<file path="src/rtl/cpu_pkg.sv">
// rtl/cpu_pkg.sv - shared CPU constants: RV32I base opcodes and loader state enum
// Contents:
//   OP_*               7-bit major opcodes, shared with the instruction decoder
//   loader_state_t     instruction-loader FSM states {LEN, DATA, DONE}
//   opcode_supported() 1 when an opcode is one of the supported major opcodes
package cpu_pkg;

  localparam logic [6:0] OP_REG    = 7'b0110011;
  localparam logic [6:0] OP_IMM    = 7'b0010011;
  localparam logic [6:0] OP_LOAD   = 7'b0000011;
  localparam logic [6:0] OP_STORE  = 7'b0100011;
  localparam logic [6:0] OP_BRANCH = 7'b1100011;
  localparam logic [6:0] OP_JAL    = 7'b1101111;
  localparam logic [6:0] OP_JALR   = 7'b1100111;
  localparam logic [6:0] OP_LUI    = 7'b0110111;
  localparam logic [6:0] OP_AUIPC  = 7'b0010111;

  typedef enum logic [1:0] {
    LEN  = 2'd0,
    DATA = 2'd1,
    DONE = 2'd2
  } loader_state_t;

  function automatic logic opcode_supported(input logic [6:0] op);
    case (op)
      OP_REG, OP_IMM, OP_LOAD, OP_STORE, OP_BRANCH,
      OP_JAL, OP_JALR, OP_LUI, OP_AUIPC: opcode_supported = 1'b1;
      default:                           opcode_supported = 1'b0;
    endcase
  endfunction

endpackage

</file>
<file path="src/rtl/inst_loader_if.sv">
// rtl/inst_loader_if.sv - instruction-memory write bus between loader and memory
// Signals:
//   imem_wr_en    write strobe, one cycle per word
//   imem_addr     word address (ADDR_W bits)
//   imem_wr_data  32-bit instruction word
// Modports: master = loader (drives), slave = instruction memory (receives)
interface inst_loader_if #(
  parameter int ADDR_W = 12
);

  logic              imem_wr_en;
  logic [ADDR_W-1:0] imem_addr;
  logic [31:0]       imem_wr_data;

  modport master (output imem_wr_en, output imem_addr, output imem_wr_data);
  modport slave  (input  imem_wr_en, input  imem_addr, input  imem_wr_data);

endinterface

</file>
<file path="src/rtl/inst_word_packer.sv">
// rtl/inst_word_packer.sv - packs a little-endian byte stream into 32-bit words
// Ports:
//   clk, rst     clock, asynchronous active-high reset
//   clear        synchronous restart: lane counter back to byte 0
//   byte_valid   byte_data is consumed on this edge
//   byte_data    incoming byte
//   word         assembled word {b3,b2,b1,b0}, valid while word_done=1
//   word_done    combinational strobe: this edge consumes byte 3 of a word
module inst_word_packer (
  input  logic        clk,
  input  logic        rst,
  input  logic        clear,
  input  logic        byte_valid,
  input  logic [7:0]  byte_data,
  output logic [31:0] word,
  output logic        word_done
);

  logic [1:0]  lane;
  // Only bytes 0..2 need storage; byte 3 is taken straight from the input
  // so the full word is available on the edge that completes it.
  logic [23:0] low_bytes;

  always_ff @(posedge clk or posedge rst) begin
    if (rst) begin
      lane      <= 2'd0;
      low_bytes <= 24'd0;
    end else if (clear) begin
      lane      <= 2'd0;
      low_bytes <= 24'd0;
    end else if (byte_valid) begin
      lane      <= lane + 2'd1;
      low_bytes <= {byte_data, low_bytes[23:8]};
    end
  end

  assign word      = {byte_data, low_bytes};
  assign word_done = byte_valid && (lane == 2'd3);

endmodule

</file>
<file path="src/rtl/inst_loader.sv">
// rtl/inst_loader.sv - loads a UART byte stream (count + words) into instruction memory
// Optional feature macro: INST_LOADER_OPCODE_CHECK_EN (flags unsupported opcodes on bad_inst)
// Ports:
//   clk, rst    clock, asynchronous active-high reset
//   rx_valid    one-cycle pulse, rx_data holds a received byte
//   rx_data     received byte
//   reload      one-cycle pulse, restart loading from the count field
//   imem        instruction-memory write bus (inst_loader_if.master)
//   load_done   level, whole program loaded
//   overflow    sticky, program longer than 2**ADDR_W words
//   bad_inst    sticky, unsupported opcode written (0 without the macro)
module inst_loader
  import cpu_pkg::*;
#(
  parameter int ADDR_W = 12
) (
  input  logic         clk,
  input  logic         rst,
  input  logic         rx_valid,
  input  logic [7:0]   rx_data,
  input  logic         reload,
  inst_loader_if.master imem,
  output logic         load_done,
  output logic         overflow,
  output logic         bad_inst
);

  localparam logic [31:0] DEPTH = 32'd1 << ADDR_W;

  loader_state_t state;
  logic [31:0]   count_n;
  logic [31:0]   word_idx;
  logic          accept;
  logic          word_done;
  logic [31:0]   word;
  logic          in_range;
  logic          last_word;

  // reload wins over a simultaneous byte; DONE ignores the stream entirely.
  assign accept    = rx_valid && !reload && (state != DONE);
  assign in_range  = word_idx < DEPTH;
  assign last_word = (word_idx + 32'd1) == count_n;

  inst_word_packer u_packer (
    .clk        (clk),
    .rst        (rst),
    .clear      (reload),
    .byte_valid (accept),
    .byte_data  (rx_data),
    .word       (word),
    .word_done  (word_done)
  );

  always_ff @(posedge clk or posedge rst) begin
    if (rst) begin
      state             <= LEN;
      count_n           <= 32'd0;
      word_idx          <= 32'd0;
      imem.imem_wr_en   <= 1'b0;
      imem.imem_addr    <= '0;
      imem.imem_wr_data <= 32'd0;
      load_done         <= 1'b0;
      overflow          <= 1'b0;
    end else begin
      imem.imem_wr_en <= 1'b0;
      if (reload) begin
        state     <= LEN;
        count_n   <= 32'd0;
        word_idx  <= 32'd0;
        load_done <= 1'b0;
        overflow  <= 1'b0;
      end else begin
        case (state)
          LEN: begin
            if (word_done) begin
              count_n <= word;
              if (word == 32'd0) begin
                // Empty program: done as soon as the count is in.
                state     <= DONE;
                load_done <= 1'b1;
              end else begin
                state <= DATA;
              end
            end
          end
          DATA: begin
            if (word_done) begin
              if (in_range) begin
                imem.imem_wr_en   <= 1'b1;
                imem.imem_addr    <= word_idx[ADDR_W-1:0];
                imem.imem_wr_data <= word;
              end
              if (word_idx == DEPTH) begin
                overflow <= 1'b1;
              end
              word_idx <= word_idx + 32'd1;
              if (last_word) begin
                state <= DONE;
              end
            end
          end
          DONE: begin
            // First DONE cycle coincides with the final strobe, so the flag
            // becomes visible the cycle after it.
            load_done <= 1'b1;
          end
          default: begin
            state <= LEN;
          end
        endcase
      end
    end
  end

`ifdef INST_LOADER_OPCODE_CHECK_EN
  always_ff @(posedge clk or posedge rst) begin
    if (rst) begin
      bad_inst <= 1'b0;
    end else if (reload) begin
      bad_inst <= 1'b0;
    end else if (state == DATA && word_done && in_range &&
                 !opcode_supported(word[6:0])) begin
      bad_inst <= 1'b1;
    end
  end
`else
  assign bad_inst = 1'b0;
`endif

endmodule

</file>
<file path="src/flat_wrapper.sv">
// flat-port wrapper written by rule: the top's interface ports become plain ports
module inst_loader_flat import cpu_pkg::*;
#(
  parameter int ADDR_W = 12
)
  (clk, rst, rx_valid, rx_data, reload, load_done, overflow, bad_inst, imem_imem_wr_en, imem_imem_addr, imem_imem_wr_data);
  inst_loader_if #(.ADDR_W(ADDR_W)) imem_i ();
  input  logic clk;
  input  logic rst;
  input  logic rx_valid;
  input  logic [7:0] rx_data;
  input  logic reload;
  output logic load_done;
  output logic overflow;
  output logic bad_inst;
  output wire logic [$bits(imem_i.imem_wr_en)-1:0] imem_imem_wr_en;
  output wire logic [$bits(imem_i.imem_addr)-1:0] imem_imem_addr;
  output wire logic [$bits(imem_i.imem_wr_data)-1:0] imem_imem_wr_data;
  assign imem_imem_wr_en = imem_i.imem_wr_en;
  assign imem_imem_addr = imem_i.imem_addr;
  assign imem_imem_wr_data = imem_i.imem_wr_data;
  inst_loader #(.ADDR_W(ADDR_W)) u_core (.clk(clk), .rst(rst), .rx_valid(rx_valid), .rx_data(rx_data), .reload(reload), .imem(imem_i), .load_done(load_done), .overflow(overflow), .bad_inst(bad_inst));
endmodule
</file>
<file path="config.mk">
export PLATFORM = asap7
export DESIGN_NAME = inst_loader_flat
export DESIGN_NICKNAME = d
export VERILOG_FILES = /design/src/rtl/cpu_pkg.sv /design/src/rtl/inst_loader_if.sv /design/src/rtl/inst_word_packer.sv /design/src/rtl/inst_loader.sv /design/src/flat_wrapper.sv
export SDC_FILE = /design/constraint.sdc
export NUM_CORES = 1
export LEC_CHECK = 0
export ABC_CLOCK_PERIOD_IN_PS = 500
export BUFFER_PORTS_ARGS = -buffer_cell BUFx2_ASAP7_75t_R
export CAP_MARGIN = 20
export CORE_MARGIN = 1.2
export CORE_UTILIZATION = 46
export CORNER = BC
export CTS_CLUSTER_DIAMETER = 30
export DETAILED_ROUTE_END_ITERATION = 7
export PLACE_DENSITY = 0.65
export SYNTH_ARGS = -nofsm -noshare
export SYNTH_HDL_FRONTEND = slang
export SYNTH_SLANG_ARGS = --single-unit
</file>
<file path="constraint.sdc">
# times in ps, capacitances in fF
create_clock -name clk -period 500 [get_ports clk]
set_input_delay 25 -clock clk [delete_from_list [all_inputs] [get_ports clk]]
set_output_delay 25 -clock clk [all_outputs]
set_load 3 [all_outputs]
</file>
==> impl_results.md, run 1 <==
- Yosys reg bits: between 100 and 150
- N_diodes: 0
- Switching pwr: ~0.30 mW
- Final core occ: a little over half
- Least-Margin Pin Slew: around 170 ps
- Post-route ant nets: 0
- Yosys warnings: 1
- Clock skew: between 8 and 9 ps
- Cts bufs inserted: 17
- Uppermost layer routed: M5
- Vias in the first global route: approximately 6.7k
- Die H: about 18 um
- H-tree Lvls: 4
- M3 WL: 1.08 mm
- Via count: between 7k and 8k
- M4 wire length: 183 um
- Tot GR Track Use: between 8 and 9%
- Logic pwr share: 16.8%
- M2 WL: 915 um
- CTS root buf: BUFx4
- Final setup TNS: 0 ps
- Internal Pwr Total: 0.606 mW
- Status: finished clean
- Worst vdd ir: between 2 and 3 mV
- Clock network power share: 47.6%
- Total core area: roughly 230 um^2
- Fraction of registers with async set/reset: 100%
- HPWL after DPL: 1.53 mm
- Die area: approximately 320 um^2
- Leading area contributor after synthesis: DFFASRHQNx1
- 1st-iter DRT viols: 236
- Power, Total: around 0.91 mW
- Startpoint types: flip-flop
- GPL Wtd Cong: 0.564
- Hold Path Class: primary input to flip-flop
- Initial Util: a little under half
- PortBufs: 58
- Min Hold Slack: between 0.7 and 0.8 ps
- Clock tree buffer depth: 2
- CP Max Fanout: 15
- Final setup vio count: 0
- Hold Vio Cnt, Final: 0
- Setup WS post-layout: around 120 ps
- Grt total ovfl: 0
- Area Growth Syn to Fin: 15.5%
- Site row count: 56
- Slew Limit Fails: 0
- RSZ-0062 raised after global routing: false
- Drt first pass iters: 4
- Ports: 60
- WS Path Type: flip-flop to flip-flop
- Critical Path End Type: flip-flop
- DRC viols: 0
- Part of the Yosys area used for sequential elements: 47.5%
- Max-cap violations: 0
- Flop pwr share: 35.6%
- Routed Wire Length: about 2.2 mm
- Pwr Density: just over 7000 mW/mm^2
- Post-synth top area share: 47.5%
- Synthesized cell area: 111 um^2
- Synth unique cells: 37
- Share of layout cells above drive strength 1: just under 30%
- Switching Fraction: between 30% and 40%
- Most frequent cells in the layout: 139 x DFFASRHQNx1, 139 x TIEHIx1, 94 x INVx1, 84 x NAND2x1, 79 x BUFx2
- Worst EP required: between 500 and 600 ps
- Via/cell ratio: just over 7
- Die X: roughly 18 um
- CTS Sinks: roughly 140
- CTS tree: done
- Post-CTS setup buffer count: 0
- Worst slew margin: approximately 46%
- WL/cell: 2.09 um
- Largest net degree at the start of global routing: 57
- CTS resizes: 0
- Min cycle time layout: 379 ps
- Nets: 951
- FMAX: 2640 MHz
- Syn Inst Count: 756
- Top post-synthesis cells by area: DFFASRHQNx1 47%, NAND2x1 6.6%, OAI21x1 5.5%, OA21x2 5.1%, XNOR2x2 5.1%
- CP arrival: 425 ps
- Pleak: 64.8 nW
- Main flop type after synthesis: DFFASRHQNx1
- Worst-Skew Late Latency: around 67 ps
- Fin crit share: around three quarters
- Syn avg cell area: about 0.15 um^2
- Clock transition at path regs: ~13 ps
- First-pass GRT wire length: between 3 and 4 mm
- Dpl ws: 130 ps
-- cell type report --
| type | count | area [um^2] |
|---|---|---|
| Clock buffer | 20 | 3.95 |
| Clock inverter | 12 | 2.06 |
| Fill cell | 1267 | 105 |
| Inverter | 95 | 4.18 |
| Multi-Input combinational cell | 459 | 49.1 |
| Sequential cell | 139 | 52.7 |
| Tap cell | 112 | 3.27 |
| Tie cell | 140 | 6.12 |
| Timing Repair Buffer | 87 | 6.81 |
-- through the flow --
stage | instances | area (um^2)
2_1_floorplan | 894 | 117
3_3_place_gp | 1010 | 120
3_5_place_dp | 1011 | 121
4_1_cts | 1064 | 128
5_1_grt | 1064 | 128
6_report | 1064 | 128
-- critical path: stages, from the launching register on --
cell and delay [ps]:
DFFASRHQNx1 70, OR5x1 60, OR5x2 66, OR4x1 54
OAI22x1 14, AND2x2 18, AND5x1 30, AND4x2 29
AO21x2 15
-- logic make-up after synthesis --
| logic type | Yosys count | share of synthesized area, % |
|---|---|---|
| AOI/OAI and AO/OA | 175 | 17.6 |
| xor gates and xnor gates | 43 | 6.22 |
| buffers and inverters | 156 | 8.17 |
| DFF | 139 | 47.5 |
| other | 2 | 0.0789 |
| and+or+nand+nor | 241 | 20.5 |
-- final timing paths --
check	start	endpoint	slack, ps	cells after the start
worst max-delay path	u_core.word_idx[0]	u_core.state[1]	121	8
worst min-delay path	rx_data[1]	u_core.imem.imem_wr_data[25]	0.8	5
worst max register to register	u_core.word_idx[0]	u_core.state[1]	121	8
worst min register to register	u_core.count_n[17]	u_core.count_n[17]	40	1
max in group asynchronous	rst	u_core.word_idx[3]	410	6
min in group asynchronous	rst	u_core.imem.imem_wr_data[30]	6	5
-- state kept, by name, summed over array words and instances (netlist names), 2 cells and up --
name                       count
u_core.count_n                32
u_core.word_idx               32
u_core.u_packer.low_bytes     24
u_core.imem.imem_addr         12
u_core.state                   2
u_core.imem.imem_wr_data      32
u_core.u_packer.lane           2
-- metal layers --
metal | vias up | track usage, %
M1 | 2768 | -
M5 | 0 | 1.76
M2 | 4342 | 21.4
M6 | 0 | 0
M4 | 39 | 2.19
M3 | 405 | 16.5
M7 | - | 0
-- power groups by stage --
stage,Sequential [mW],Combinational [mW],Clock (mW)
finish,0.324,0.153,0.433
global route,0.325,0.161,0.450
CTS,0.324,0.153,0.435
detailed placement,0.330,0.149,0
global placement,0.330,0.147,0
floorplan,0.320,0.130,0
-- repair_timing --
action | CTS | global route
hold endpoints to repair | 52 | 0
setup endpoints to repair | 0 | 0
hold buffers | 21 | 0
-- synth_stat cells (18+ instances only) --
cell type and instances:
AND4x1 21, AO21x1 18, BUFx2 53, DFFASRHQNx1 139, INVx1 95, NAND2x1 84
OA211x2 26, OA21x2 55, OAI21x1 52, OR3x1 45, OR4x1 23, XNOR2x2 35
Power figures use the tool's default switching activity.
==> inputs of run 2 (changes only) <==
- ABC_CLOCK_PERIOD_IN_PS: 500 -> 341
- PLACE_DENSITY: 0.65 -> 0.68
- clock period: 500 -> 341 ps (I/O delays scaled with it)
==> impl_results.md, run 2 (same netlist as run 1, synthesis figures left out) <==
- Status: finished clean (unchanged)
- Min cycle time layout: 315 ps (was 379 ps)
- HPWL after DPL: 1.58 mm (was 1.53 mm)
- Post-route ant nets: 0 (unchanged)
- Clock transition at path regs: 14 ps (was 13 ps)
- Largest net degree at the start of global routing: 59 (was 57)
- Top Registers: u_core.count_n (32), u_core.imem.imem_wr_data (32), u_core.word_idx (32) (unchanged)
- Switching Fraction: 33.9% (was 33.4%)
- Total core area: 234 um^2 (unchanged)
- Clock tree buffer depth: 2 (unchanged)
- Clock skew: 6.75 ps (was 8.55 ps)
- DRC viols: 0 (unchanged)
- Final core occ: 55.9% (was 54.9%)
- Area Growth Syn to Fin: 17.7% (was 15.5%)
- Clock network power share: 46.5% (was 47.6%)
- N_diodes: 0 (unchanged)
- CP Max Fanout: 12 (was 15)
- Via/cell ratio: 7.05 (was 7.10)
- Most frequent cells in the layout: 139 x DFFASRHQNx1, 139 x TIEHIx1, 94 x INVx1, 87 x BUFx2, 84 x NAND2x1 (was 139 x DFFASRHQNx1, 139 x TIEHIx1, 94 x INVx1, 84 x NAND2x1, 79 x BUFx2)
- Switching pwr: 0.447 mW (was 0.303 mW)
- First-pass GRT wire length: 3.56 mm (was 3.55 mm)
- Share of layout cells above drive strength 1: 31.3% (was 28.9%)
- Tot GR Track Use: 8.52% (was 8.51%)
- Slew Limit Fails: 0 (unchanged)
- Startpoint types: flip-flop (unchanged)
- Flop pwr share: 35.5% (was 35.6%)
- Final setup vio count: 0 (unchanged)
- Pleak: 68.7 nW (was 64.8 nW)
- PortBufs: 58 (unchanged)
- Worst EP required: 387 ps (was 547 ps)
- Routed Wire Length: 2.24 mm (was 2.22 mm)
- Critical Path End Type: flip-flop (unchanged)
- Hold Vio Cnt, Final: 0 (unchanged)
- 1st-iter DRT viols: 190 (was 236)
- Cts bufs inserted: 17 (unchanged)
- Least-Margin Pin Slew: 160 ps (was 171 ps)
- Site row count: 56 (unchanged)
- Hold Path Class: primary input to flip-flop (unchanged)
- WL/cell: 2.04 um (was 2.09 um)
- Final setup TNS: 0 ps (unchanged)
- Pwr Density: 10100 mW/mm^2 (was 7090 mW/mm^2)
- FMAX: 3170 MHz (was 2640 MHz)
- RSZ-0062 raised after global routing: false (unchanged)
- CTS tree: done (unchanged)
- Worst R2R Start: u_core.word_idx[4] (was u_core.word_idx[0])
- Ports: 60 (unchanged)
- Drt first pass iters: 4 (unchanged)
- Area of the multi-input gates: 49.1 um^2 (unchanged)
- CTS root buf: BUFx4 (unchanged)
- Initial Util: 47.5% (unchanged)
- Vias in the first global route: 6804 (was 6725)
- Min-delay src: rx_data[1] (unchanged)
- Die H: 17.9 um (unchanged)
- Worst-Skew Late Latency: 65 ps (was 67 ps)
- Filler cells: 1206 (was 1267)
- CP Launch Point: u_core.word_idx[4] (was u_core.word_idx[0])
- CTS resizes: 0 (unchanged)
- Die area: 321 um^2 (unchanged)
- Nets: 985 (was 951)
- H-tree Lvls: 4 (unchanged)
- GPL Wtd Cong: 0.559 (was 0.564)
- Via count: 7741 (was 7554)
- WS Path Type: flip-flop to flip-flop (unchanged)
- Fin crit share: 92.5% (was 75.8%)
- CP arrival: 362 ps (was 425 ps)
- Die X: 17.9 um (unchanged)
- CTS Sinks: 139 (unchanged)
- FF/Latch Area: 52.7 um^2 (unchanged)
- Logic pwr share: 18.0% (was 16.8%)
- Worst slew margin: 50.1% (was 46.5%)
- Power, Total: 1.32 mW (was 0.909 mW)
- Grt total ovfl: 0 (unchanged)
- Max-cap violations: 0 (unchanged)
- Worst vdd ir: 3.65 mV (was 2.85 mV)
- Internal Pwr Total: 0.871 mW (was 0.606 mW)
## run 2: cell count changes in the layout (fill, tap and decap cells not counted)
cell and change:
BUFx16f -1, CKINVDCx6p67 -1, BUFx3 +24, BUFx2 +8
BUFx8 -2, INVx3 +1, BUFx6f +4, INVx5 +1
## run 2: cell type report
cell class / count / area share (%)
clock buffer: 19 / 2.81
timing repair buffer: 121 / 7.41
sequential: 139 / 40.3
tie: 140 / 4.69
inverter: 95 / 3.20
multi-input combinational: 459 / 37.6
tap: 112 / 2.50
clock inverter: 13 / 1.44
## run 2: timing repair
action	in CTS	in global routing
endpoints found under the hold margin	82	4
setup buffers	0	0
hold buffers	27	1
## run 2: critical path: stages, from the launching register on
cell and delay, ps:
DFFASRHQNx1 42, OR5x1 38, OR5x2 55, BUFx3 25, OR4x1 27, OA21x2 16, XNOR2x2 21, AND5x1 28
AND4x2 29, AO21x2 15
## run 2: final timing paths
kind | endpoint | slack, ps | cells past startpoint
max in group asynchronous | u_core.imem.imem_addr[9] | 236 | 6
hold / removal | u_core.imem.imem_wr_data[25] | 4 | 6
hold reg to reg | u_core.load_done | 40 | 1
min in group asynchronous | u_core.imem.imem_wr_data[23] | 4 | 5
setup reg to reg | u_core.state[1] | 26 | 9
setup / recovery | u_core.state[1] | 26 | 9
## run 2: stage by stage
stage / worst slack [ps] / std cells / area (um^2) / hold slack, ps
final: 25.7 / 1098 / 131 / 3.53
after global routing: 20.4 / 1098 / 131 / 1.35
after CTS: 26.8 / 1097 / 131 / 3.21
after detailed placement: 32.3 / 1038 / 123 / 39.6
after global placement: 34.2 / 1038 / 123 / 39.4
after floorplan: 23.8 / 894 / 117 / 27.5
## run 2: layer usage
layer / share of wire [%] / up-vias / global-route usage [%] / routed length [um]
M6: 0 / 0 / 0 / 0
M1: - / 2836 / - / -
M7: 0 / - / 0 / 0
M3: 48 / 460 / 16.3 / 1090
M5: 1.5 / 0 / 1.66 / 34
M2: 41 / 4397 / 21.7 / 909
M4: 9.4 / 48 / 2.13 / 211
## run 2: power by group through the flow
stage / Combinational, mW / Sequential [mW] / Clock [mW]
6_report: 0.237 / 0.468 / 0.613
5_1_grt: 0.249 / 0.470 / 0.639
4_1_cts: 0.237 / 0.468 / 0.618
3_5_place_dp: 0.229 / 0.477 / 0
3_3_place_gp: 0.228 / 0.477 / 0
2_1_floorplan: 0.191 / 0.470 / 0
==> inputs of run 3 (changes only) <==
- ABC_CLOCK_PERIOD_IN_PS: 341 -> 390
- PLACE_DENSITY: 0.68 -> 0.65
- clock period: 341 -> 390 ps (I/O delays scaled with it)
==> impl_results.md, run 3 (same netlist as run 1, synthesis figures left out) <==
- Top Registers: u_core.count_n (32), u_core.imem.imem_wr_data (32), u_core.word_idx (32) (unchanged)
- Worst EP required: 437 ps (was 387 ps)
- Via count: 7621 (was 7741)
- First-pass GRT wire length: 3.55 mm (was 3.56 mm)
- Site row count: 56 (unchanged)
- Share of layout cells above drive strength 1: 30.3% (was 31.3%)
- Total core area: 234 um^2 (unchanged)
- PortBufs: 58 (unchanged)
- Setup WS post-layout: 48.3 ps (was 25.7 ps)
- Post-route ant nets: 0 (unchanged)
- Switching pwr: 0.396 mW (was 0.447 mW)
- Clock transition at path regs: 13 ps (was 14 ps)
- Slew Limit Fails: 0 (unchanged)
- HPWL after DPL: 1.55 mm (was 1.58 mm)
- Hold Vio Cnt, Final: 0 (unchanged)
- Logic pwr share: 17.5% (was 18.0%)
- Most frequent cells in the layout: 139 x DFFASRHQNx1, 139 x TIEHIx1, 94 x INVx1, 86 x BUFx2, 84 x NAND2x1 (was 139 x DFFASRHQNx1, 139 x TIEHIx1, 94 x INVx1, 87 x BUFx2, 84 x NAND2x1)
- WL/cell: 2.08 um (was 2.04 um)
- Routed Wire Length: 2.26 mm (was 2.24 mm)
- CTS root buf: BUFx4 (unchanged)
- Final setup vio count: 0 (unchanged)
- Largest net degree at the start of global routing: 51 (was 59)
- Worst slew margin: 50.9% (was 50.1%)
- CTS Sinks: 139 (unchanged)
- Switching Fraction: 33.8% (was 33.9%)
- Drt first pass iters: 3 (was 4)
- H-tree Lvls: 4 (unchanged)
- Hold Path Class: primary input to flip-flop (unchanged)
- Worst-path cell chain: OR4x1 -> OR5x2 -> OR4x1 -> OAI22x1 -> AND2x2 -> AND5x1 -> AND4x2 -> AO21x2 (was OR5x1 -> OR5x2 -> BUFx3 -> OR4x1 -> OA21x2 -> XNOR2x2 -> AND5x1 -> AND4x2 -> AO21x2)
- WS Path Type: flip-flop to flip-flop (unchanged)
- Cts bufs inserted: 17 (unchanged)
- DRC viols: 0 (unchanged)
- Status: finished clean (unchanged)
- Least-Margin Pin Slew: 157 ps (was 160 ps)
- Worst-Skew Late Latency: 64 ps (was 65 ps)
- Dpl ws: 55.6 ps (was 32.3 ps)
- Min cycle time layout: 342 ps (was 315 ps)
- N_diodes: 0 (unchanged)
- Area Growth Syn to Fin: 17.1% (was 17.7%)
- Flop pwr share: 35.1% (was 35.5%)
- Die X: 17.9 um (unchanged)
- Initial Util: 47.5% (unchanged)
- Pleak: 66.8 nW (was 68.7 nW)
- CP arrival: 389 ps (was 362 ps)
- Hold Path Cell Cnt: 5 (was 6)
- CTS tree: done (unchanged)
- GPL Wtd Cong: 0.556 (was 0.559)
- Clock network power share: 47.4% (was 46.5%)
- Final Cell Area: 130 um^2 (was 131 um^2)
- Clock skew: 5.75 ps (was 6.75 ps)
- Die H: 17.9 um (unchanged)
- Via/cell ratio: 7.03 (was 7.05)
- Worst vdd ir: 3.81 mV (was 3.65 mV)
- RSZ-0062 raised after global routing: false (unchanged)
- Clock tree buffer depth: 2 (unchanged)
- Startpoint types: flip-flop (unchanged)
- Worst reg-to-reg path cell count: 8 (was 9)
- 1st-iter DRT viols: 236 (was 190)
- Critical Path End Type: flip-flop (unchanged)
- Die area: 321 um^2 (unchanged)
- Nets: 971 (was 985)
- Placed standard-cell area: 122 um^2 (was 123 um^2)
- CTS resizes: 0 (unchanged)
- Vias in the first global route: 6701 (was 6804)
- Internal Pwr Total: 0.774 mW (was 0.871 mW)
- Max-cap violations: 0 (unchanged)
- Fin crit share: 87.6% (was 92.5%)
- FMAX: 2930 MHz (was 3170 MHz)
- Final setup TNS: 0 ps (unchanged)
- Tot GR Track Use: 8.61% (was 8.52%)
- Worst path slowest cell: OR5x2 (unchanged)
- CP dominant cell by count: OR4x1
- Max incr delay on CP: 64 ps (was 55 ps)
- Final core occ: 55.6% (was 55.9%)
- Grt total ovfl: 0 (unchanged)
- CP Max Fanout: 15 (was 12)
- Ports: 60 (unchanged)
- Pwr Density: 9010 mW/mm^2 (was 10100 mW/mm^2)
## run 3: changes by cell type in the layout (fill, tap and decap cells not counted), sizes merged
cell     delta
BUF        -13
INV         -2
CKINVDC     +1
## run 3: through the flow
step / std cells / hold WS (ps) / power, mW
floorplan: 894 / 30.0 / 0.577
global placement: 1023 / 39.3 / 0.615
detailed placement: 1024 / 34.1 / 0.616
CTS: 1084 / 1.04 / 1.17
global route: 1084 / 1.89 / 1.20
finish: 1084 / 2.17 / 1.17
## run 3: final timing paths
path	from	endpoint	slack, ps
setup / recovery	u_core.word_idx[8]	u_core.state[1]	48
hold / removal	rx_data[7]	u_core.imem.imem_wr_data[31]	2
setup reg to reg	u_core.word_idx[8]	u_core.state[1]	48
hold reg to reg	u_core.count_n[6]	u_core.count_n[6]	40
max in group asynchronous	rst	u_core.imem.imem_wr_data[13]	335
min in group asynchronous	rst	u_core.imem.imem_wr_data[29]	11
## run 3: routing by layer
metal  GRT usage [%]  vias to the layer above  wire [um]
M7                 0                        -          0
M6                 0                        0          0
M5              1.99                        0         41
M4              2.12                       47        186
M3              16.6                      401       1110
M2              21.6                     4365        920
M1                 -                     2808          -
## run 3: worst max-delay path: cells and delay by family, from the launching register on
family | cells | cell delay, ps
flops | 1 | 61
compound gates | 2 | 30
simple gates | 6 | 230
## run 3: what timing repair did
item / CTS / global route
endpoints found under the hold margin: 51 / 0
setup buffers: 0 / 0
hold buffers: 28 / 0
## run 3: final cells by class
class,count,area (um^2)
tie cells,140,6.12
inverters,95,4.18
well taps,112,3.27
clock buffers,20,3.89
multi-input cells,459,49.1
flip-flops and latches,139,52.7
repair buffers,107,8.51
fillers,1238,104
clock inverters,12,2.08
## run 3: power by group through the flow
stage | Clock [mW] | Sequential [mW] | Combinational, mW
floorplan | 0 | 0.411 | 0.167
global placement | 0 | 0.419 | 0.196
detailed placement | 0 | 0.419 | 0.198
CTS | 0.558 | 0.411 | 0.205
global route | 0.576 | 0.413 | 0.215
finish | 0.554 | 0.411 | 0.205
